===== config.mk =====
export PLATFORM = asap7
export DESIGN_NAME = ex_mem_stage
export DESIGN_NICKNAME = d
export VERILOG_FILES = /design/src/rtl/ex_mem_stage.sv
export SDC_FILE = /design/constraint.sdc
export NUM_CORES = 1
export LEC_CHECK = 0
export BUFFER_PORTS_ARGS = -buffer_cell BUFx3_ASAP7_75t_R
export CAP_MARGIN = 20
export CELL_PAD_IN_SITES_DETAIL_PLACEMENT = 1
export CELL_PAD_IN_SITES_GLOBAL_PLACEMENT = 1
export CORE_MARGIN = 1.5
export CORE_UTILIZATION = 30
export CORNER = BC
export CTS_CLUSTER_DIAMETER = 30
export CTS_CLUSTER_SIZE = 8
export DETAILED_ROUTE_END_ITERATION = 8
export PLACE_DENSITY = 0.64
export SYNTH_ARGS = -nofsm -noshare
export SYNTH_HDL_FRONTEND = slang
export SYNTH_SLANG_ARGS = --single-unit

===== constraint.sdc =====
# times in ps, capacitances in fF
create_clock -name clk -period 661 [get_ports clk]
set_input_delay 99.15 -clock clk [delete_from_list [all_inputs] [get_ports clk]]
set_output_delay 99.15 -clock clk [all_outputs]
set_load 5 [all_outputs]

===== src/rtl/ex_mem_stage.sv =====
// EX/MEM pipeline register: resolves EX-stage exceptions (Ov, AdEL, AdES) and
// forms store byte enables and lane-replicated store data for the data memory.
module ex_mem_stage #(
  parameter logic [31:0] RESET_PC = 32'h0000_3000,
  parameter logic [31:0] DM_TOP   = 32'h0000_2FFF
) (
  input  logic        clk,
  input  logic        reset,
  input  logic        stall,
  input  logic        flush,
  input  logic [31:0] ex_pc,
  input  logic        ex_bd,
  input  logic [4:0]  ex_exc,
  input  logic [31:0] alu_y,
  input  logic        alu_ov,
  input  logic        ov_trap,
  input  logic [3:0]  ex_memop,
  input  logic [31:0] ex_rt,
  input  logic [4:0]  ex_wa,
  input  logic        ex_we,
  output logic [31:0] mem_pc,
  output logic        mem_bd,
  output logic [4:0]  mem_exc,
  output logic [31:0] mem_y,
  output logic [3:0]  mem_memop,
  output logic [3:0]  mem_byteen,
  output logic [31:0] mem_wdata,
  output logic [4:0]  mem_wa,
  output logic        mem_we
);

  localparam logic [3:0] MOP_NONE = 4'd0;
  localparam logic [3:0] MOP_LW   = 4'd1;
  localparam logic [3:0] MOP_LH   = 4'd2;
  localparam logic [3:0] MOP_LHU  = 4'd3;
  localparam logic [3:0] MOP_LB   = 4'd4;
  localparam logic [3:0] MOP_LBU  = 4'd5;
  localparam logic [3:0] MOP_SW   = 4'd6;
  localparam logic [3:0] MOP_SH   = 4'd7;
  localparam logic [3:0] MOP_SB   = 4'd8;

  localparam logic [4:0] EXC_NONE = 5'd0;
  localparam logic [4:0] EXC_ADEL = 5'd4;
  localparam logic [4:0] EXC_ADES = 5'd5;
  localparam logic [4:0] EXC_OV   = 5'd12;

  function automatic logic in_range(input logic [31:0] a,
                                    input logic [31:0] lo,
                                    input logic [31:0] hi);
    return (a >= lo) && (a <= hi);
  endfunction

  logic        is_load_s;
  logic        is_store_s;
  logic        sub_word_s;
  logic        misaligned_s;
  logic        timer_s;
  logic        legal_s;
  logic        count_reg_s;
  logic        addr_fault_s;
  logic [3:0]  be_raw_s;

  logic [4:0]  exc_d;
  logic [3:0]  memop_d;
  logic [3:0]  byteen_d;
  logic [31:0] wdata_d;
  logic        we_d;

  logic [31:0] pc_q;
  logic        bd_q;
  logic [4:0]  exc_q;
  logic [31:0] y_q;
  logic [3:0]  memop_q;
  logic [3:0]  byteen_q;
  logic [31:0] wdata_q;
  logic [4:0]  wa_q;
  logic        we_q;

  // Decode memop into access class, width and alignment requirement.
  always_comb begin
    is_load_s    = 1'b0;
    is_store_s   = 1'b0;
    sub_word_s   = 1'b0;
    misaligned_s = 1'b0;
    case (ex_memop)
      MOP_LW: begin
        is_load_s    = 1'b1;
        misaligned_s = (alu_y[1:0] != 2'b00);
      end
      MOP_LH, MOP_LHU: begin
        is_load_s    = 1'b1;
        sub_word_s   = 1'b1;
        misaligned_s = alu_y[0];
      end
      MOP_LB, MOP_LBU: begin
        is_load_s  = 1'b1;
        sub_word_s = 1'b1;
      end
      MOP_SW: begin
        is_store_s   = 1'b1;
        misaligned_s = (alu_y[1:0] != 2'b00);
      end
      MOP_SH: begin
        is_store_s   = 1'b1;
        sub_word_s   = 1'b1;
        misaligned_s = alu_y[0];
      end
      MOP_SB: begin
        is_store_s = 1'b1;
        sub_word_s = 1'b1;
      end
      default: begin
        is_load_s  = 1'b0;
        is_store_s = 1'b0;
      end
    endcase
  end

  // Address map checks; timers only accept full-word accesses.
  always_comb begin
    timer_s      = in_range(alu_y, 32'h0000_7F00, 32'h0000_7F0B) ||
                   in_range(alu_y, 32'h0000_7F10, 32'h0000_7F1B);
    legal_s      = (alu_y <= DM_TOP) || timer_s ||
                   in_range(alu_y, 32'h0000_7F20, 32'h0000_7F23);
    count_reg_s  = (alu_y == 32'h0000_7F08) || (alu_y == 32'h0000_7F18);
    addr_fault_s = alu_ov || misaligned_s || !legal_s || (timer_s && sub_word_s);
  end

  // Exception priority and the memory/register side effects it gates.
  always_comb begin
    if (ex_exc != EXC_NONE) begin
      exc_d = ex_exc;
    end else if (is_load_s && addr_fault_s) begin
      exc_d = EXC_ADEL;
    end else if (is_store_s && (addr_fault_s || count_reg_s)) begin
      exc_d = EXC_ADES;
    end else if (ov_trap && alu_ov) begin
      exc_d = EXC_OV;
    end else begin
      exc_d = EXC_NONE;
    end

    be_raw_s = 4'b0000;
    wdata_d  = ex_rt;
    case (ex_memop)
      MOP_SW: begin
        be_raw_s = 4'b1111;
        wdata_d  = ex_rt;
      end
      MOP_SH: begin
        be_raw_s = alu_y[1] ? 4'b1100 : 4'b0011;
        wdata_d  = {2{ex_rt[15:0]}};
      end
      MOP_SB: begin
        be_raw_s = 4'b0001 << alu_y[1:0];
        wdata_d  = {4{ex_rt[7:0]}};
      end
      default: begin
        be_raw_s = 4'b0000;
        wdata_d  = ex_rt;
      end
    endcase

    byteen_d = (exc_d == EXC_NONE) ? be_raw_s : 4'b0000;
    memop_d  = ((exc_d == EXC_NONE) && (is_load_s || is_store_s)) ? ex_memop : MOP_NONE;
    we_d     = ex_we && (exc_d == EXC_NONE);
  end

  // Stage register: flush keeps PC/bd for EPC, stall holds everything.
  always_ff @(posedge clk or posedge reset) begin
    if (reset) begin
      pc_q     <= RESET_PC;
      bd_q     <= 1'b0;
      exc_q    <= 5'd0;
      y_q      <= 32'd0;
      memop_q  <= 4'd0;
      byteen_q <= 4'd0;
      wdata_q  <= 32'd0;
      wa_q     <= 5'd0;
      we_q     <= 1'b0;
    end else if (flush) begin
      pc_q     <= ex_pc;
      bd_q     <= ex_bd;
      exc_q    <= 5'd0;
      y_q      <= 32'd0;
      memop_q  <= 4'd0;
      byteen_q <= 4'd0;
      wdata_q  <= 32'd0;
      wa_q     <= 5'd0;
      we_q     <= 1'b0;
    end else if (!stall) begin
      pc_q     <= ex_pc;
      bd_q     <= ex_bd;
      exc_q    <= exc_d;
      y_q      <= alu_y;
      memop_q  <= memop_d;
      byteen_q <= byteen_d;
      wdata_q  <= wdata_d;
      wa_q     <= ex_wa;
      we_q     <= we_d;
    end
  end

  assign mem_pc     = pc_q;
  assign mem_bd     = bd_q;
  assign mem_exc    = exc_q;
  assign mem_y      = y_q;
  assign mem_memop  = memop_q;
  assign mem_byteen = byteen_q;
  assign mem_wdata  = wdata_q;
  assign mem_wa     = wa_q;
  assign mem_we     = we_q;

endmodule


===== asap7_excerpts/config.mk =====
# Excerpt of asap7/config.mk
# A value set with ?= is a default, which the design's own settings replace.
export DONT_USE_CELLS          = *x1p*_ASAP7* *xp*_ASAP7*
export DONT_USE_CELLS          += SDF* ICG*
export IO_PLACER_H             ?= M4
export IO_PLACER_V             ?= M5
export MIN_ROUTING_LAYER       ?= M2
export MIN_CLK_ROUTING_LAYER   ?= M4
export MAX_ROUTING_LAYER       ?= M7

===== asap7_excerpts/tech.lef =====
# Excerpt of asap7/lef/asap7_tech_1x_201209.lef
LAYER M2
  TYPE ROUTING ;
  DIRECTION HORIZONTAL ;
  WIDTH 0.018 ;
  PITCH 0.045 0.036 ;
END M2
LAYER M3
  TYPE ROUTING ;
  DIRECTION VERTICAL ;
  PITCH 0.036 ;
  WIDTH 0.018 ;
END M3
LAYER M4
  TYPE ROUTING ;
  DIRECTION HORIZONTAL ;
  PITCH 0.048 ;
  WIDTH 0.024 ;
END M4
LAYER M5
  TYPE ROUTING ;
  DIRECTION VERTICAL ;
  PITCH 0.048 ;
  WIDTH 0.024 ;
END M5
LAYER M6
  TYPE ROUTING ;
  DIRECTION HORIZONTAL ;
  PITCH 0.064 ;
  WIDTH 0.032 ;
END M6
LAYER M7
  TYPE ROUTING ;
  DIRECTION VERTICAL ;
  PITCH 0.064 ;
  WIDTH 0.032 ;
  TYPE ROUTING ;
  DIRECTION VERTICAL ;
END M7
# Excerpt of asap7/lef/asap7sc7p5t_28_R_1x_220121a.lef
SITE asap7sc7p5t
  CLASS CORE ;
  SIZE 0.054 BY 0.270 ;
END asap7sc7p5t

===== asap7_excerpts/setRC.tcl =====
# Excerpt of asap7/setRC.tcl
# kohm/um and fF/um, for estimates until the routed wires are extracted.
set_layer_rc -layer M2 -resistance 4.62311E-02 -capacitance 1.84542E-01
set_layer_rc -layer M3 -resistance 3.63251E-02 -capacitance 1.53955E-01
set_layer_rc -layer M4 -resistance 2.03083E-02 -capacitance 1.89434E-01
set_layer_rc -layer M5 -resistance 1.93005E-02 -capacitance 1.71593E-01
set_layer_rc -layer M6 -resistance 1.18619E-02 -capacitance 1.76146E-01
set_layer_rc -layer M7 -resistance 1.25311E-02 -capacitance 1.47030E-01
set_wire_rc -signal -resistance 3.23151E-02 -capacitance 1.73323E-01
set_wire_rc -clock -resistance 5.13971E-02 -capacitance 1.44549E-01

===== asap7_excerpts/cells.lib =====
/* An excerpt, not the whole library; the values are those that the flow read. It holds, for a
   selection of cell families, the type with the most total area after synthesis of the first run.
   It also covers part of the worst setup path after layout of the first run. Delay tables are given
   for some arcs of that path. Units and nominal conditions, the same in each file, are given once.
   Everything else is left out. */
/* asap7/lib/NLDM/asap7sc7p5t_AO_RVT_FF_nldm_211120.lib.gz */
library (asap7sc7p5t_AO_RVT_FF_nldm_211120) {
  delay_model : table_lookup;
  capacitive_load_unit (1,ff);
  leakage_power_unit : "1pW";
  time_unit : "1ps";
  voltage_unit : "1V";
  nom_temperature : 0;
  nom_voltage : 0.77;
  operating_conditions (PVT_0P77V_0C) {
    process : 1;
    temperature : 0;
    voltage : 0.77;
  }
  lu_table_template (delay_template_7x7_x1) {
    variable_1 : input_net_transition;
    variable_2 : total_output_net_capacitance;
  }
  cell (AO21x1_ASAP7_75t_R) {
    area : 0.08748;
    leakage_power () {
      value : 82.0151;
    }
    pin (Y) {
      direction : output;
      function : "(A1 * A2) + (B)";
      timing () {
        related_pin : "A2";
        timing_sense : positive_unate;
        timing_type : combinational;
        cell_rise (delay_template_7x7_x1) {
          index_1 ("5, 10, 20, 40, 80, 160, 320");
          index_2 ("0.72, 1.44, 2.88, 5.76, 11.52, 23.04, 46.08");
          values ( \
            "12.3905, 14.6609, 18.7278, 26.4243, 41.5564, 71.7318, 132", \
            "13.773, 16.0403, 20.1113, 27.8128, 42.9539, 73.1253, 133.401", \
            "15.9433, 18.2661, 22.3658, 30.0145, 45.1426, 75.31, 135.583", \
            "18.6427, 20.9522, 25.113, 32.9493, 48.1292, 78.3025, 138.572", \
            "22.2918, 24.644, 28.7704, 36.5386, 51.8416, 82.3442, 142.557", \
            "26.7957, 29.3292, 33.5759, 41.3537, 56.4963, 86.8103, 147.537", \
            "31.6977, 34.6586, 39.2014, 47.1008, 62.3716, 92.7601, 153.257" \
          );
        }
      }
    }
    pin (A1) {
      direction : input;
      capacitance : 0.620008;
    }
    pin (A2) {
      direction : input;
      capacitance : 0.634173;
    }
    pin (B) {
      direction : input;
      capacitance : 0.634463;
    }
  }
}
/* asap7/lib/NLDM/asap7sc7p5t_INVBUF_RVT_FF_nldm_220122.lib.gz */
library (asap7sc7p5t_INVBUF_RVT_FF_nldm_211120) {
  lu_table_template (delay_template_7x7_x1) {
    variable_1 : input_net_transition;
    variable_2 : total_output_net_capacitance;
  }
  cell (BUFx3_ASAP7_75t_R) {
    area : 0.08748;
    pin (Y) {
      direction : output;
      function : "A";
      timing () {
        related_pin : "A";
        timing_sense : positive_unate;
        timing_type : combinational;
        cell_fall (delay_template_7x7_x1) {
          index_1 ("5, 10, 20, 40, 80, 160, 320");
          index_2 ("1.44, 2.88, 5.76, 11.52, 23.04, 46.08, 92.16");
          values ( \
            "12.1753, 13.7857, 16.5021, 21.2998, 30.376, 48.2728, 83.9723", \
            "13.7892, 15.4008, 18.1104, 22.91, 31.9999, 49.9048, 85.5989", \
            "16.8735, 18.4813, 21.196, 26.0084, 35.091, 52.977, 88.6855", \
            "21.4569, 23.1935, 26.0286, 30.9357, 40.0614, 57.9568, 93.6266", \
            "27.9178, 29.7985, 32.795, 37.8172, 47.0131, 64.9496, 100.498", \
            "36.7644, 38.8452, 42.1467, 47.4446, 56.6964, 74.5096, 110.114", \
            "49.6091, 51.953, 55.6697, 61.3955, 71.0156, 88.8578, 124.479" \
          );
        }
      }
    }
    pin (A) {
      direction : input;
      capacitance : 0.693513;
    }
  }
  cell (INVx1_ASAP7_75t_R) {
    area : 0.04374;
    leakage_power () {
      value : 32.6162;
    }
    pin (Y) {
      direction : output;
      function : "!A";
    }
    pin (A) {
      direction : input;
      capacitance : 0.683716;
    }
  }
}
/* asap7/lib/NLDM/asap7sc7p5t_SIMPLE_RVT_FF_nldm_211120.lib.gz */
library (asap7sc7p5t_SIMPLE_RVT_FF_nldm_250407) {
  lu_table_template (delay_template_7x7) {
    variable_1 : input_net_transition;
    variable_2 : total_output_net_capacitance;
  }
  cell (AND2x2_ASAP7_75t_R) {
    area : 0.08748;
    cell_leakage_power : 91.3895;
    leakage_power () {
      value : 91.3895;
    }
    pin (Y) {
      direction : output;
      function : "(A * B)";
    }
    pin (A) {
      direction : input;
      capacitance : 0.565527;
    }
    pin (B) {
      direction : input;
      capacitance : 0.577011;
    }
  }
  cell (NAND2x1_ASAP7_75t_R) {
    area : 0.08748;
    pin (Y) {
      direction : output;
      function : "(!A) + (!B)";
      timing () {
        related_pin : "B";
        timing_sense : negative_unate;
        timing_type : combinational;
        cell_rise (delay_template_7x7) {
          index_1 ("5, 10, 20, 40, 80, 160, 320");
          index_2 ("0.72, 1.44, 2.88, 5.76, 11.52, 23.04, 46.08");
          values ( \
            "6.22961, 8.31209, 12.2772, 19.9626, 35.14, 65.3641, 125.764", \
            "7.80387, 9.91639, 13.8902, 21.6295, 36.8554, 67.1283, 127.512", \
            "10.0462, 12.84, 17.2648, 25.0184, 40.2995, 70.6058, 131.058", \
            "13.3297, 16.99, 22.7989, 31.8865, 47.2529, 77.6117, 138.115", \
            "18.2496, 23.0692, 30.6842, 42.7136, 61.0688, 91.7357, 152.261", \
            "25.8527, 32.0535, 42.1948, 58.0262, 82.2779, 119.461, 180.477", \
            "38.1517, 46.3585, 59.5284, 80.5217, 112.785, 161.697, 236.168" \
          );
        }
      }
    }
    pin (A) {
      direction : input;
      capacitance : 1.07898;
    }
    pin (B) {
      direction : input;
      capacitance : 1.08055;
    }
  }
}
/* asap7/lib/NLDM/asap7sc7p5t_SEQ_RVT_FF_nldm_220123.lib */
library (asap7sc7p5t_SEQ_RVT_FF_nldm_220123) {
  cell (DFFASRHQNx1_ASAP7_75t_R) {
    area : 0.37908;
    leakage_power () {
      value : 190.671;
    }
    pin (QN) {
      direction : output;
      function : "IQN";
    }
    pin (CLK) {
      direction : input;
      capacitance : 0.503152;
    }
    pin (D) {
      direction : input;
      capacitance : 0.623429;
    }
    pin (RESETN) {
      direction : input;
      capacitance : 0.802909;
    }
    pin (SETN) {
      direction : input;
      capacitance : 1.16446;
    }
    ff (IQN,IQNN) {
      clear : "!SETN";
      clocked_on : "CLK";
      next_state : "!D";
      preset : "!RESETN";
    }
  }
}

## After elaboration in Yosys (flattened, before gate mapping)

Index checks and enable logic that the tools add are counted.

| operators by class | value |
|---|---|
| multiplexer cells | 31 |
| shift operators | 1 |
| divide/modulo/power cells | 0 |
| $add $sub $neg | 0 |
| equality and inequality tests | 11 |
| bitwise operators | 0 |
| reduce and logical (&&, ||, !) cells | 27 |
| order comparisons | 7 |
| multipliers | 0 |

Operators by type and width:

| kind | count |
|---|---|
| $mux 32 | 6 |
| $ge 32x15->1 const B | 3 |
| $le 32x15->1 const B | 3 |
| $eq 32x15->1 const B | 2 |
| $pmux 32 s2 | 1 |
| $mux 4 | 10 |
| $le 32x14->1 const B | 1 |
| $mux 5 | 5 |
| $eq 4x3->1 const B | 4 |
| $pmux 4 s3 | 1 |
| $logic_and 1x1->1 | 9 |
| $logic_or 1x1->1 | 9 |
| $eq 4x2->1 const B | 2 |
| $mux 1 | 7 |
| $reduce_or 3->1 | 2 |
| $reduce_or 6->1 | 1 |
| $logic_not 5->1 | 1 |
| $reduce_bool 5->1 | 1 |
| $reduce_or 5->1 | 1 |
| $eq 4x1->1 const B | 1 |
| $eq 4x4->1 const B | 1 |
| $shl 1x2->4 const A | 1 |
| $ne 2x1->1 const B | 1 |
| $pmux 1 s2 | 1 |
| 3 further kinds | 3 |

| word-level totals | value |
|---|---|
| output and inout port bits | 116 |
| memories kept | 0 |
| register bits after elaboration | 116 |
| logic and storage cells | 86 |
| bits of input ports | 118 |
| ROM bits | 0 |
| memory bits (writable) | 0 |
| bits in latches | 0 |

## Depth between registers and ports, before layout

Gate-level depths: netlist of the first run.

| depth | value |
|---|---|
| word-level depth | 18 |
| gate-level depth with buffers | 8 |
| depth with buffers taken out | 7 |

## Worst setup path after synthesis of the first run

OpenSTA, ideal clock, no wires.

| timing path | value |
|---|---|
| path kind | input-to-reg |
| start point | input alu_y[28] |
| end point | register byteen_q[2], in the netlist mem_byteen[2] |
| required time | 646.3 ps |
| path slack | 394.5 ps |
| library setup time | 14.7 ps |
| stages | 6 |
| arrival time | 251.8 ps |
| buffers on the path | 0 |
| cell sequence | OR4x1 -> OR5x1 -> OR4x1 -> OR3x1 -> AOI21x1 -> AO22x2 |

| between the ends | value |
|---|---|
| longest elaborated chain between the ends | 17 |
| elaborated cells on any way between the ends | 30 |
| classes of those cells | order compare: 7; eq/ne: 2; mux: 6; reduce/logical: 15 |

RTL lines:

| element | line | RTL |
|---|---|---|
| start, declared | 14 | `input logic [31:0] alu_y,` |
| $ge 32x15->1 or $le 32x15->1 (tied branches) | 50 | `return (a >= lo) && (a <= hi);` |
| $logic_and 1x1->1 | 50 |  |
| $logic_or 1x1->1 | 121 | `timer_s = in_range(alu_y, 32'h0000_7F00, 32'h0000_7F0B) \|\|` |
| $logic_or 1x1->1 (2 in series) | 123 | `legal_s = (alu_y <= DM_TOP) \|\| timer_s \|\|` |
| $logic_not 1->1 | 126 | `addr_fault_s = alu_ov \|\| misaligned_s \|\| !legal_s \|\| (timer_s && sub_word_s);` |
| $logic_or 1x1->1 (2 in series) | 126 |  |
| $logic_or 1x1->1 | 135 | `end else if (is_store_s && (addr_fault_s \|\| count_reg_s)) begin` |
| $logic_and 1x1->1 | 135 |  |
| $mux 4 | 135 |  |
| $mux 4 * | 133 | `end else if (is_load_s && addr_fault_s) begin` |
| $mux 5 * | 131 | `if (ex_exc != EXC_NONE) begin` |
| $logic_not 5->1 * | 164 | `byteen_d = (exc_d == EXC_NONE) ? be_raw_s : 4'b0000;` |
| $mux 4 * | 164 |  |
| $mux 4 * | 191 | `end else if (!stall) begin` |
| $mux 4 * | 181 | `end else if (flush) begin` |
| end signal, assigned | 197 | `byteen_q <= byteen_d;` |
| end, declared | 74 | `logic [3:0] byteen_q;` |

Mark *: on every way between the ends. The rest lies on a longest branch, timed or not. The select of a mux whose other input is x is not followed.
A chain may end at the register's enable or synchronous reset.

## Worst setup path after layout of the first run

| timing path | value |
|---|---|
| start point | input stall |
| end point | register pc_q[25], in the netlist mem_pc[25] |

| between the ends | value |
|---|---|
| longest elaborated chain between the ends | 1 |

RTL lines:

| element | line | RTL |
|---|---|---|
| start, declared | 9 | `input logic stall,` |
| $ne 2x1->1 (no line) | n/a |  |
| end signal, assigned | 182 | `pc_q <= ex_pc;` |
| end signal, assigned | 192 | `pc_q <= ex_pc;` |
| end, declared | 69 | `logic [31:0] pc_q;` |

No other way between the ends.

## The excerpt's cells in the synthesized netlist of the first run

Cells by type:

| cell type | count | total area (µm²) |
|---|---|---|
| DFFASRHQNx1 | 116 | 43.973 |
| AND2x2 | 118 | 10.323 |
| AO21x1 | 100 | 8.748 |
| INVx1 | 132 | 5.774 |
| NAND2x1 | 5 | 0.437 |
| types not in the excerpt (24) | 172 | 17.773 |
| total | 643 | 87.028 |

## Slew, load and delay along the final worst setup path of the first run

Loads are pin plus wire capacitance. Wire resistance can move a delay away from a plain table lookup.

| start of the path | value |
|---|---|
| path kind | input-to-reg |
| input arrival | 99.2 ps |

Arc by arc:

| cell type | timing arc | edge in and out | input wire delay (ps) | slew at the input (ps) | fanout | load capacitance (fF) | cell delay (ps) | output arrival (ps) |
|---|---|---|---|---|---|---|---|---|
| BUFx3 | A->Y | fall->fall | 0.1 | 0.2 | 27 | 22.14 | 24.8 | 124.0 |
| BUFx16f | A->Y | fall->fall | 1.3 | 44.5 | 66 | 54.22 | 26.8 | 152.2 |
| NAND2x1 | B->Y | fall->rise | 28.1 | 92.0 | 35 | 29.28 | 110.2 | 290.5 |
| AO21x1 | A2->Y | rise->rise | 5.5 | 198.4 | 1 | 0.84 | 28.4 | 324.4 |

| end of the path | value |
|---|---|
| arrival time | 324.4 ps |
| required time | 704.0 ps |
| path slack | 379.5 ps |

==> flow_summary.yaml, run 1 <==
min_path:
  hold_path_end: "mem_byteen[1]"
  timing.hold.worst.start: "mem_byteen[1]"
  min_delay_path_depth: 1
  path_type_of_the_worst_min_delay_path: "flop to flop"
floorplanning:
  row_count: 62
  io-pin-count: 234
  die_height_um: 20.0
  core_area_um2: 285
  die_w_um: 20.0
  initial_utilization_pct: 30.6
  die-area_um2: 401
global_routing:
  grt_max_degree: 89
  grt_pass1_wl_um: 3920
  grt-ovfl-total: 0
  first_global_vias: 6682
  globalRouteTotalUtil_pct: 7.83
sta:
  setup_viol: 0
  tightest_slew_ps: 198
  hold_violations: 0
  finalCritPeriodShare_pct: 42.6
  clock_skew_ps: 0
  setup_ws_ps: 380
  final.hold.worst_slack_ps: 38.9
  unrepaired_setup_endpoints_after_global_routing: "false"
  report.final.slew_viol_count: 0
  timing.slew.headroom_pct: 38.0
  fin_setup_tns_ps: 0
  fmax_mhz: 3550
  post-route-min-period_ps: 281
clocking:
  clock_tree_from_tritoncts: "built"
  cts_num_sinks: 116
  clock_latency_ps: 61
  path_clk_slew_ps: 11
  cts_max_path_buffers: 2
  cts_post_setup_buffers_inserted: 0
  post_cts_hold_buffer_count: 0
  clock_buffers_created_by_tritoncts: 17
  post_cts.resized_instances: 0
  cts_root_buf: "BUFx4_ASAP7_75t_R"
  htreeDepth: 4
detailed_routing:
  avgViaCountPerCell: 6.40
  drt_iter0_drc: 141
  detail-route-antenna-nets: 0
  detailedRoute.firstPassIterationCount: 4
  num_vias: 7126
  finalWirelength_um: 2620
  avgRoutedWirePerCell_um: 2.35
  remaining_drc_errors: 0
setup_path:
  worst-path-max-fanout: 66
  startpoint_type: "input port"
  regToRegStartpoint: "mem_wdata[6]"
  setup.worst_path.end_class: "flop"
  worst_ep_required_time_ps: 704
  timing.setup.critical_path_class: "input port to flop"
  setup.worst_path.start: "stall"
  timing.reg2reg.worst_path_depth: 4
  crit_arrival_ps: 324
  r2r_end: "mem_wdata[6]"
  reg2reg_slack_ps: 556
yosys:
  synth_simple_gate_area_share_pct: 20.8
  netlist_instances: 643
  syn-mean-instance-area_um2: 0.135
  post_synth_num_cell_types: 29
  synth_top_cell_area_share_pct: 50.5
  synth_seq_cells: 116
  syn-cell-area_um2: 87.0
  netlist_top_cells_area: "DFFASRHQNx1_ASAP7_75t_R, AND2x2_ASAP7_75t_R, AO21x1_ASAP7_75t_R"
  synth-compound-area-share_pct: 18.8
  synth_top_area_cell: "DFFASRHQNx1_ASAP7_75t_R"
  synth_warnings: 1
  synth_xor_area_share_pct: 0
  largest_family_of_logic_cells_by_synthesized_area: "simple AND/OR/NAND/NOR gates"
  post_synth_fa_ha_maj_area_fraction_pct: 0
  ys_seq_area_share_pct: 50.5
placed_design:
  finalWeightedCongestion: 0.555
  placement.setup.worst_slack_ps: 263
  detailed_place.area_um2: 114
  placement.io_buffers: 233
  place.detailed.hpwl_um: 1940
power_and_ir_drop:
  fin_total_pwr_w: 0.000693
  cellLeakagePower_nw: 61.7
  ir_drop_v: 0.00163
  p_per_area_nw_per_um2: 5780
run_status:
  status: "completed"
final_layout:
  nets: 1095
  final_cell_area_um2: 120
  drive_gt1_share_pct: 40.9
  diodes: 0
  layout-area-overhead-vs-synth_pct: 37.9
run:
  max-cap-violations: 0
## metrics by stage
stage | instances | utilization, %
2_1_floorplan | 758 | -
3_3_place_gp | 1080 | 39.9
3_5_place_dp | 1081 | 40.0
4_1_cts | 1113 | 42.0
5_1_grt | 1114 | 42.1
6_report | 1114 | 42.1
## cells in the mapped netlist, drive strengths merged
| cell | number |
|---|---|
| OR5 | 3 |
| DFFASRHQN | 116 |
| OR2 | 1 |
| OR4 | 5 |
| AOI211 | 2 |
| AOI21 | 1 |
| INV | 132 |
| AO21 | 101 |
| AO32 | 9 |
| TIEHI | 1 |
| OA21 | 4 |
| OAI21 | 2 |
| OAI22 | 2 |
| NOR2 | 8 |
| AND4 | 8 |
| NOR3 | 2 |
| AO221 | 18 |
| AND3 | 39 |
| OR3 | 10 |
| BUF | 37 |
| OA211 | 4 |
| AO22 | 13 |
| OA31 | 1 |
| AND2 | 118 |
| NAND2 | 5 |
| AND5 | 1 |
## layout by cell type, fill, tap and decap left out
cell and instances:
AO221x1_ASAP7_75t_R 18, OA21x2_ASAP7_75t_R 4, BUFx12_ASAP7_75t_R 4, INVx4_ASAP7_75t_R 5
OR4x1_ASAP7_75t_R 5, AOI21x1_ASAP7_75t_R 1, NOR2x1_ASAP7_75t_R 8, OR3x1_ASAP7_75t_R 10
OR5x1_ASAP7_75t_R 3, BUFx10_ASAP7_75t_R 16, INVx2_ASAP7_75t_R 2, BUFx3_ASAP7_75t_R 234
OR2x2_ASAP7_75t_R 1, AO22x2_ASAP7_75t_R 4, AND4x1_ASAP7_75t_R 8, OAI22x1_ASAP7_75t_R 2
AND5x2_ASAP7_75t_R 1, INVx1_ASAP7_75t_R 130, AND3x1_ASAP7_75t_R 39, BUFx6f_ASAP7_75t_R 1
AO22x1_ASAP7_75t_R 9, BUFx16f_ASAP7_75t_R 2, OAI21x1_ASAP7_75t_R 2, BUFx4_ASAP7_75t_R 1
AOI211x1_ASAP7_75t_R 2, CKINVDCx5p33_ASAP7_75t_R 2, DFFASRHQNx1_ASAP7_75t_R 116, AND2x2_ASAP7_75t_R 118
INVx3_ASAP7_75t_R 1, OA211x2_ASAP7_75t_R 4, OA31x2_ASAP7_75t_R 1, AO21x1_ASAP7_75t_R 100
AO21x2_ASAP7_75t_R 1, AO32x1_ASAP7_75t_R 9, INVx5_ASAP7_75t_R 3, NAND2x1_ASAP7_75t_R 5
NOR3x1_ASAP7_75t_R 2, TIEHIx1_ASAP7_75t_R 116
## per-layer routing
metal | wire length [um] | global-route usage, %
M7 | 0 | 0
M6 | 0 | 0
M5 | 209 | 4.10
M4 | 258 | 3.59
M3 | 1120 | 13.9
M2 | 1030 | 17.3
## how the worst max path moves through the flow
stage | to | slack (ps) | depth (start not counted)
detailed placement | mem_pc[25] | 263 | 4
global placement | mem_pc[22] | 267 | 4
finish | mem_pc[25] | 380 | 4
global route | mem_pc[25] | 375 | 4
floorplan | mem_pc[12] | 258 | 1
CTS | mem_pc[25] | 324 | 4
## cell type report
class                      instances  area [um2]
clock buffer                      21        4.30
clock inverter                    11        1.46
fill                            1896         165
inverter                         132        5.80
multi-input combinational        357        34.5
sequential                       116        44.0
tap                              124        3.62
tie                              116        5.07
timing repair buffer             237        21.3
## cells by family after synthesis
group,after synthesis
AND/OR/NAND/NOR,200
buffers and inverters,169
AO/OA/AOI/OAI,157
flip-flops,116
other,1
## power breakdown
part	leakage (nW)	total [W]	internal [W]	switching (W)
clock	4.93	0.000326	0.000195	0.000131
sequential	12.6	0.000206	0.000201	0.00000482
combinational	44.1	0.000162	0.0000718	0.0000899
total	61.7	0.000693	0.000467	0.000226
## worst max-delay path: stages
cell and delay [ps]:
BUFx3_ASAP7_75t_R 25, BUFx16f_ASAP7_75t_R 27, NAND2x1_ASAP7_75t_R 110, AO21x1_ASAP7_75t_R 28
## state kept, by name (all words and copies together), names as in the netlist
register and cells:
mem_pc 32, mem_wa 5, mem_wdata 32, mem_y 32, mem_we 1, mem_bd 1, mem_byteen 4, mem_exc 5
mem_memop 4
Note: power is estimated with default switching activity, not from simulation.
==> inputs of run 2 (changes only) <==
--- a/config.mk
+++ b/config.mk
@@ -15,7 +15,7 @@
 export CTS_CLUSTER_DIAMETER = 30
 export CTS_CLUSTER_SIZE = 8
 export DETAILED_ROUTE_END_ITERATION = 8
-export PLACE_DENSITY = 0.64
+export PLACE_DENSITY = 0.67
 export SYNTH_ARGS = -nofsm -noshare
 export SYNTH_HDL_FRONTEND = slang
 export SYNTH_SLANG_ARGS = --single-unit
==> constraint.sdc (replaced) <==
# times in ps, capacitances in fF
create_clock -name clk -period 230 [get_ports clk]
set_input_delay 34.5 -clock clk [delete_from_list [all_inputs] [get_ports clk]]
set_output_delay 34.5 -clock clk [all_outputs]
set_load 5 [all_outputs]
==> flow_summary.yaml, run 2 (synthesis gave the netlist of run 1 again) <==
clocking:
  clock_latency_ps: 62
  clock_tree_from_tritoncts: "built"
  cts_max_path_buffers: 2
  htreeDepth: 4
  cts_root_buf: "BUFx4_ASAP7_75t_R"
  cts_num_sinks: 116
  path_clk_slew_ps: 12
  post_cts.resized_instances: 0
  clock_buffers_created_by_tritoncts: 17
min_path:
  path_type_of_the_worst_min_delay_path: "input port to async pin"
floorplanning:
  row_count: 62
  io-pin-count: 234
  die-area_um2: 401
  die_height_um: 20.0
  die_w_um: 20.0
  initial_utilization_pct: 30.6
  core_area_um2: 285
power_and_ir_drop:
  cellLeakagePower_nw: 68.9
  ir_drop_v: 0.00480
  p_per_area_nw_per_um2: 15400
final_layout:
  drive_gt1_share_pct: 49.6
  most-common-layout-cells: "BUFx3_ASAP7_75t_R, BUFx2_ASAP7_75t_R, INVx1_ASAP7_75t_R, AND2x2_ASAP7_75t_R"
  layout-area-overhead-vs-synth_pct: 51.3
  final-instance-count-excl-fill: 1284
  nets: 1266
  final_cell_area_um2: 132
  diodes: 0
  layout_commonest_cell: "BUFx3_ASAP7_75t_R"
sta:
  clock_skew_ps: 0
  finalCritPeriodShare_pct: 79.5
  fin_setup_tns_ps: 0
  unrepaired_setup_endpoints_after_global_routing: "false"
  setup_ws_ps: 47.2
  report.final.slew_viol_count: 0
  post-route-min-period_ps: 183
  timing.slew.headroom_pct: 58.0
  setup_viol: 0
  hold_violations: 0
  tightest_slew_ps: 134
  fmax_mhz: 5470
placed_design:
  placement.setup.worst_slack_ps: 1.25
  finalWeightedCongestion: 0.545
  placement.io_buffers: 233
  detailed_place.area_um2: 115
  place.detailed.hpwl_um: 2070
  placed_cells: 1096
detailed_routing:
  avgRoutedWirePerCell_um: 2.21
  avgViaCountPerCell: 6.12
  finalWirelength_um: 2830
  detail-route-antenna-nets: 0
  drt_iter0_drc: 178
  num_vias: 7858
  remaining_drc_errors: 0
  detailedRoute.firstPassIterationCount: 4
global_routing:
  grt.m4_usage_pct: 3.68
  busiest_grt_layer: "M2"
  grt_max_degree: 47
  grt_use_m2_pct: 17.8
  grt.m3_usage_pct: 17.1
  grt-ovfl-total: 0
  globalRouteTotalUtil_pct: 8.58
  first_global_vias: 7719
  grt_pass1_wl_um: 4340
setup_path:
  worst-path-max-fanout: 7
  crit_arrival_ps: 226
  timing.setup.critical_path_class: "input port to flop"
  worst_ep_required_time_ps: 273
  startpoint_type: "input port"
  setup.worst_path.end_class: "flop"
run:
  max-cap-violations: 0
run_status:
  status: "completed"
==> run 2: cell types whose count changed in the layout (fill, tap and decap cells not counted), sizes merged <==
cell	previous run	this run
INV	141	138
BUF	258	433
CKINVDC	2	0
==> run 2: cell type report <==
type	count	area (um2)
flip-flops and latches	116	44.0
clock inverters	6	0.481
clock buffers	25	4.74
well taps	124	3.62
fillers	1997	153
repair buffers	408	33.5
inverters	132	5.82
tie cells	116	5.07
multi-input cells	357	34.5
==> run 2: timing repair <==
action | 4_1_cts | 5_1_grt
endpoints found under the hold margin | 136 | 0
setup buffers | 0 | 0
hold buffers | 157 | 0
==> run 2: path summary, 6_finish.rpt <==
path	from	endpoint	slack, ps	depth (start not counted)
max in group asynchronous	reset	mem_y[24]	142	4
worst max register to register	mem_y[15]	mem_y[15]	126	4
worst min register to register	mem_byteen[1]	mem_byteen[1]	39	1
min in group clk	ex_memop[2]	mem_memop[2]	2	3
worst min-delay path	reset	mem_pc[25]	0.8	3
worst max-delay path	alu_y[17]	mem_we	47	8
==> run 2: worst max-delay path: stages <==
cell and delay (ps):
BUFx2_ASAP7_75t_R 11, BUFx3_ASAP7_75t_R 13, OR4x1_ASAP7_75t_R 26, OR5x1_ASAP7_75t_R 39, OR4x1_ASAP7_75t_R 32, OR3x1_ASAP7_75t_R 25, AOI21x1_ASAP7_75t_R 22, AO22x2_ASAP7_75t_R 20
==> run 2: metal layers <==
metal,wire [um],vias up
M2,1050,4234
M3,1340,476
M5,170,0
M4,265,163
M1,-,2985
M6,0,0
M7,0,-
==> run 2: per-stage QoR <==
step	util, %	hold WS, ps	power [W]
2_1_floorplan	-	37.3	0.000897
3_3_place_gp	40.4	39.5	0.00107
5_1_grt	46.2	0.833	0.00210
3_5_place_dp	40.4	39.1	0.00107
6_report	46.2	0.802	0.00203
4_1_cts	46.2	0.247	0.00205
==> run 2: power by group <==
part / switching [W] / internal (W)
clock network: 0.000329 / 0.000580
registers: 0.0000139 / 0.000577
logic: 0.000281 / 0.000252
==> inputs of run 3 (changes only) <==
--- a/config.mk
+++ b/config.mk
@@ -15,7 +15,7 @@
 export CTS_CLUSTER_DIAMETER = 30
 export CTS_CLUSTER_SIZE = 8
 export DETAILED_ROUTE_END_ITERATION = 8
-export PLACE_DENSITY = 0.67
+export PLACE_DENSITY = 0.64
 export SYNTH_ARGS = -nofsm -noshare
 export SYNTH_HDL_FRONTEND = slang
 export SYNTH_SLANG_ARGS = --single-unit
==> constraint.sdc (replaced) <==
# times in ps, capacitances in fF
create_clock -name clk -period 170 [get_ports clk]
set_input_delay 25.5 -clock clk [delete_from_list [all_inputs] [get_ports clk]]
set_output_delay 25.5 -clock clk [all_outputs]
set_load 5 [all_outputs]
==> flow_summary.yaml, run 3 (synthesis gave the netlist of run 1 again) <==
setup_path:
  reg2reg_slack_ps: 61
  setup.worst_path.end_class: "flop"
  r2r_end: "mem_pc[24]"
  timing.setup.critical_path_class: "input port to flop"
  worst-path-max-fanout: 7
  timing.reg2reg.worst_path_depth: 4
  worst_ep_required_time_ps: 213
  regToRegStartpoint: "mem_pc[24]"
  crit_arrival_ps: 207
  startpoint_type: "input port"
final_layout:
  layout-area-overhead-vs-synth_pct: 62.9
  post-route-util_pct: 49.8
  final-instance-count-excl-fill: 1401
  final_cell_area_um2: 142
  most-common-layout-cells: "BUFx3_ASAP7_75t_R, BUFx2_ASAP7_75t_R, INVx1_ASAP7_75t_R, AND2x2_ASAP7_75t_R"
  diodes: 0
  drive_gt1_share_pct: 54.4
  nFillCells: 2070
  nets: 1384
  layout_commonest_cell: "BUFx3_ASAP7_75t_R"
floorplanning:
  die_height_um: 20.0
  die_w_um: 20.0
  core_area_um2: 285
  die-area_um2: 401
  initial_utilization_pct: 30.6
  io-pin-count: 234
  row_count: 62
power_and_ir_drop:
  ir_drop_v: 0.00704
  p_per_area_nw_per_um2: 20300
  fin_total_pwr_w: 0.00288
  cellLeakagePower_nw: 76.2
detailed_routing:
  detail-route-antenna-nets: 0
  drt_iter0_drc: 184
  num_vias: 8322
  remaining_drc_errors: 0
  detailedRoute.firstPassIterationCount: 4
  avgViaCountPerCell: 5.94
  finalWirelength_um: 2960
  avgRoutedWirePerCell_um: 2.11
placed_design:
  place.detailed.hpwl_um: 2100
  placement.io_buffers: 233
  placed_cells: 1130
  finalWeightedCongestion: 0.548
  placement.setup.worst_slack_ps: -41.0
  detailed_place.area_um2: 119
clocking:
  htreeDepth: 4
  clock_buffers_created_by_tritoncts: 17
  cts_num_sinks: 116
  clock_tree_from_tritoncts: "built"
  clock_latency_ps: 62
  cts_post_setup_buffers_inserted: 0
  cts_max_path_buffers: 2
  cts_root_buf: "BUFx4_ASAP7_75t_R"
  path_clk_slew_ps: 10
  post_cts.resized_instances: 0
global_routing:
  grt_max_degree: 44
  grt_pass1_wl_um: 4560
  grt-ovfl-total: 0
  globalRouteTotalUtil_pct: 8.96
  first_global_vias: 8211
min_path:
  hold_path_end: "mem_wdata[3]"
  min_delay_path_depth: 4
  timing.hold.worst.start: "ex_rt[3]"
  path_type_of_the_worst_min_delay_path: "input port to flop"
sta:
  fmax_mhz: 6090
  finalCritPeriodShare_pct: 96.6
  setup_ws_ps: 5.86
  clock_skew_ps: 0
  setup_viol: 0
  tightest_slew_ps: 92.6
  hold_violations: 0
  timing.slew.headroom_pct: 71.1
  unrepaired_setup_endpoints_after_global_routing: "false"
  post-route-min-period_ps: 164
  report.final.slew_viol_count: 0
run_status:
  status: "completed"
run:
  max-cap-violations: 0
run 3: changes by cell type in the layout (fill, tap and decap cells not counted), sizes merged:
cell	delta
INV	-5
BUF	+122
run 3: critical path, cell delays in order:
cell,delay (ps)
BUFx2_ASAP7_75t_R,11
BUFx3_ASAP7_75t_R,13
OR4x1_ASAP7_75t_R,27
OR5x1_ASAP7_75t_R,33
OR4x1_ASAP7_75t_R,31
OR3x1_ASAP7_75t_R,25
AOI21x1_ASAP7_75t_R,21
AO22x2_ASAP7_75t_R,19
run 3: worst max path at each step:
stage	startpoint	to	slack, ps	cells after the start
floorplan	alu_y[21]	mem_byteen[2]	-15	6
global route	mem_byteen[0]	mem_byteen[0]	1	2
CTS	mem_byteen[0]	mem_byteen[0]	5	2
global placement	alu_y[28]	mem_byteen[2]	-40	7
detailed placement	alu_y[28]	mem_we	-41	7
finish	alu_y[20]	mem_byteen[3]	6	8
run 3: cell type report:
class                      instances  area [um2]  area share (%)
inverter                         132        5.85            4.12
sequential                       116        44.0            31.0
timing repair buffer             526        43.3            30.6
multi-input combinational        357        34.5            24.3
tie                              116        5.07            3.58
clock buffer                      29        5.34            3.76
clock inverter                     1      0.0729          0.0514
tap                              124        3.62            2.55
run 3: metal layers:
metal | GRT usage (%) | vias to the layer above | routed length (um)
M7 | 0 | - | 0
M6 | 0 | 0 | 0
M5 | 3.26 | 0 | 160
M4 | 3.36 | 154 | 251
M3 | 18.3 | 470 | 1440
M2 | 18.9 | 4478 | 1110
M1 | - | 3220 | -
run 3: timing repair:
action / in CTS / in global routing
endpoints found under the setup margin: 0 / 0
endpoints found under the hold margin: 132 / 8
hold buffers: 233 / 8
run 3: through the flow:
step | hold WS [ps] | setup TNS (ps)
after global routing | 0.249 | 0
final | 2.94 | 0
after detailed placement | 38.3 | -740
after global placement | 38.5 | -719
after CTS | -0.645 | 0
after floorplan | 28.4 | -151
run 3: where the power goes:
group          leakage [nW]  total (W)  internal [W]  switching, W
combinational          58.6   0.000804      0.000405      0.000399
clock                  4.98    0.00127      0.000855      0.000416
sequential             12.6   0.000800      0.000781     0.0000189
total                  76.2    0.00288       0.00204      0.000835
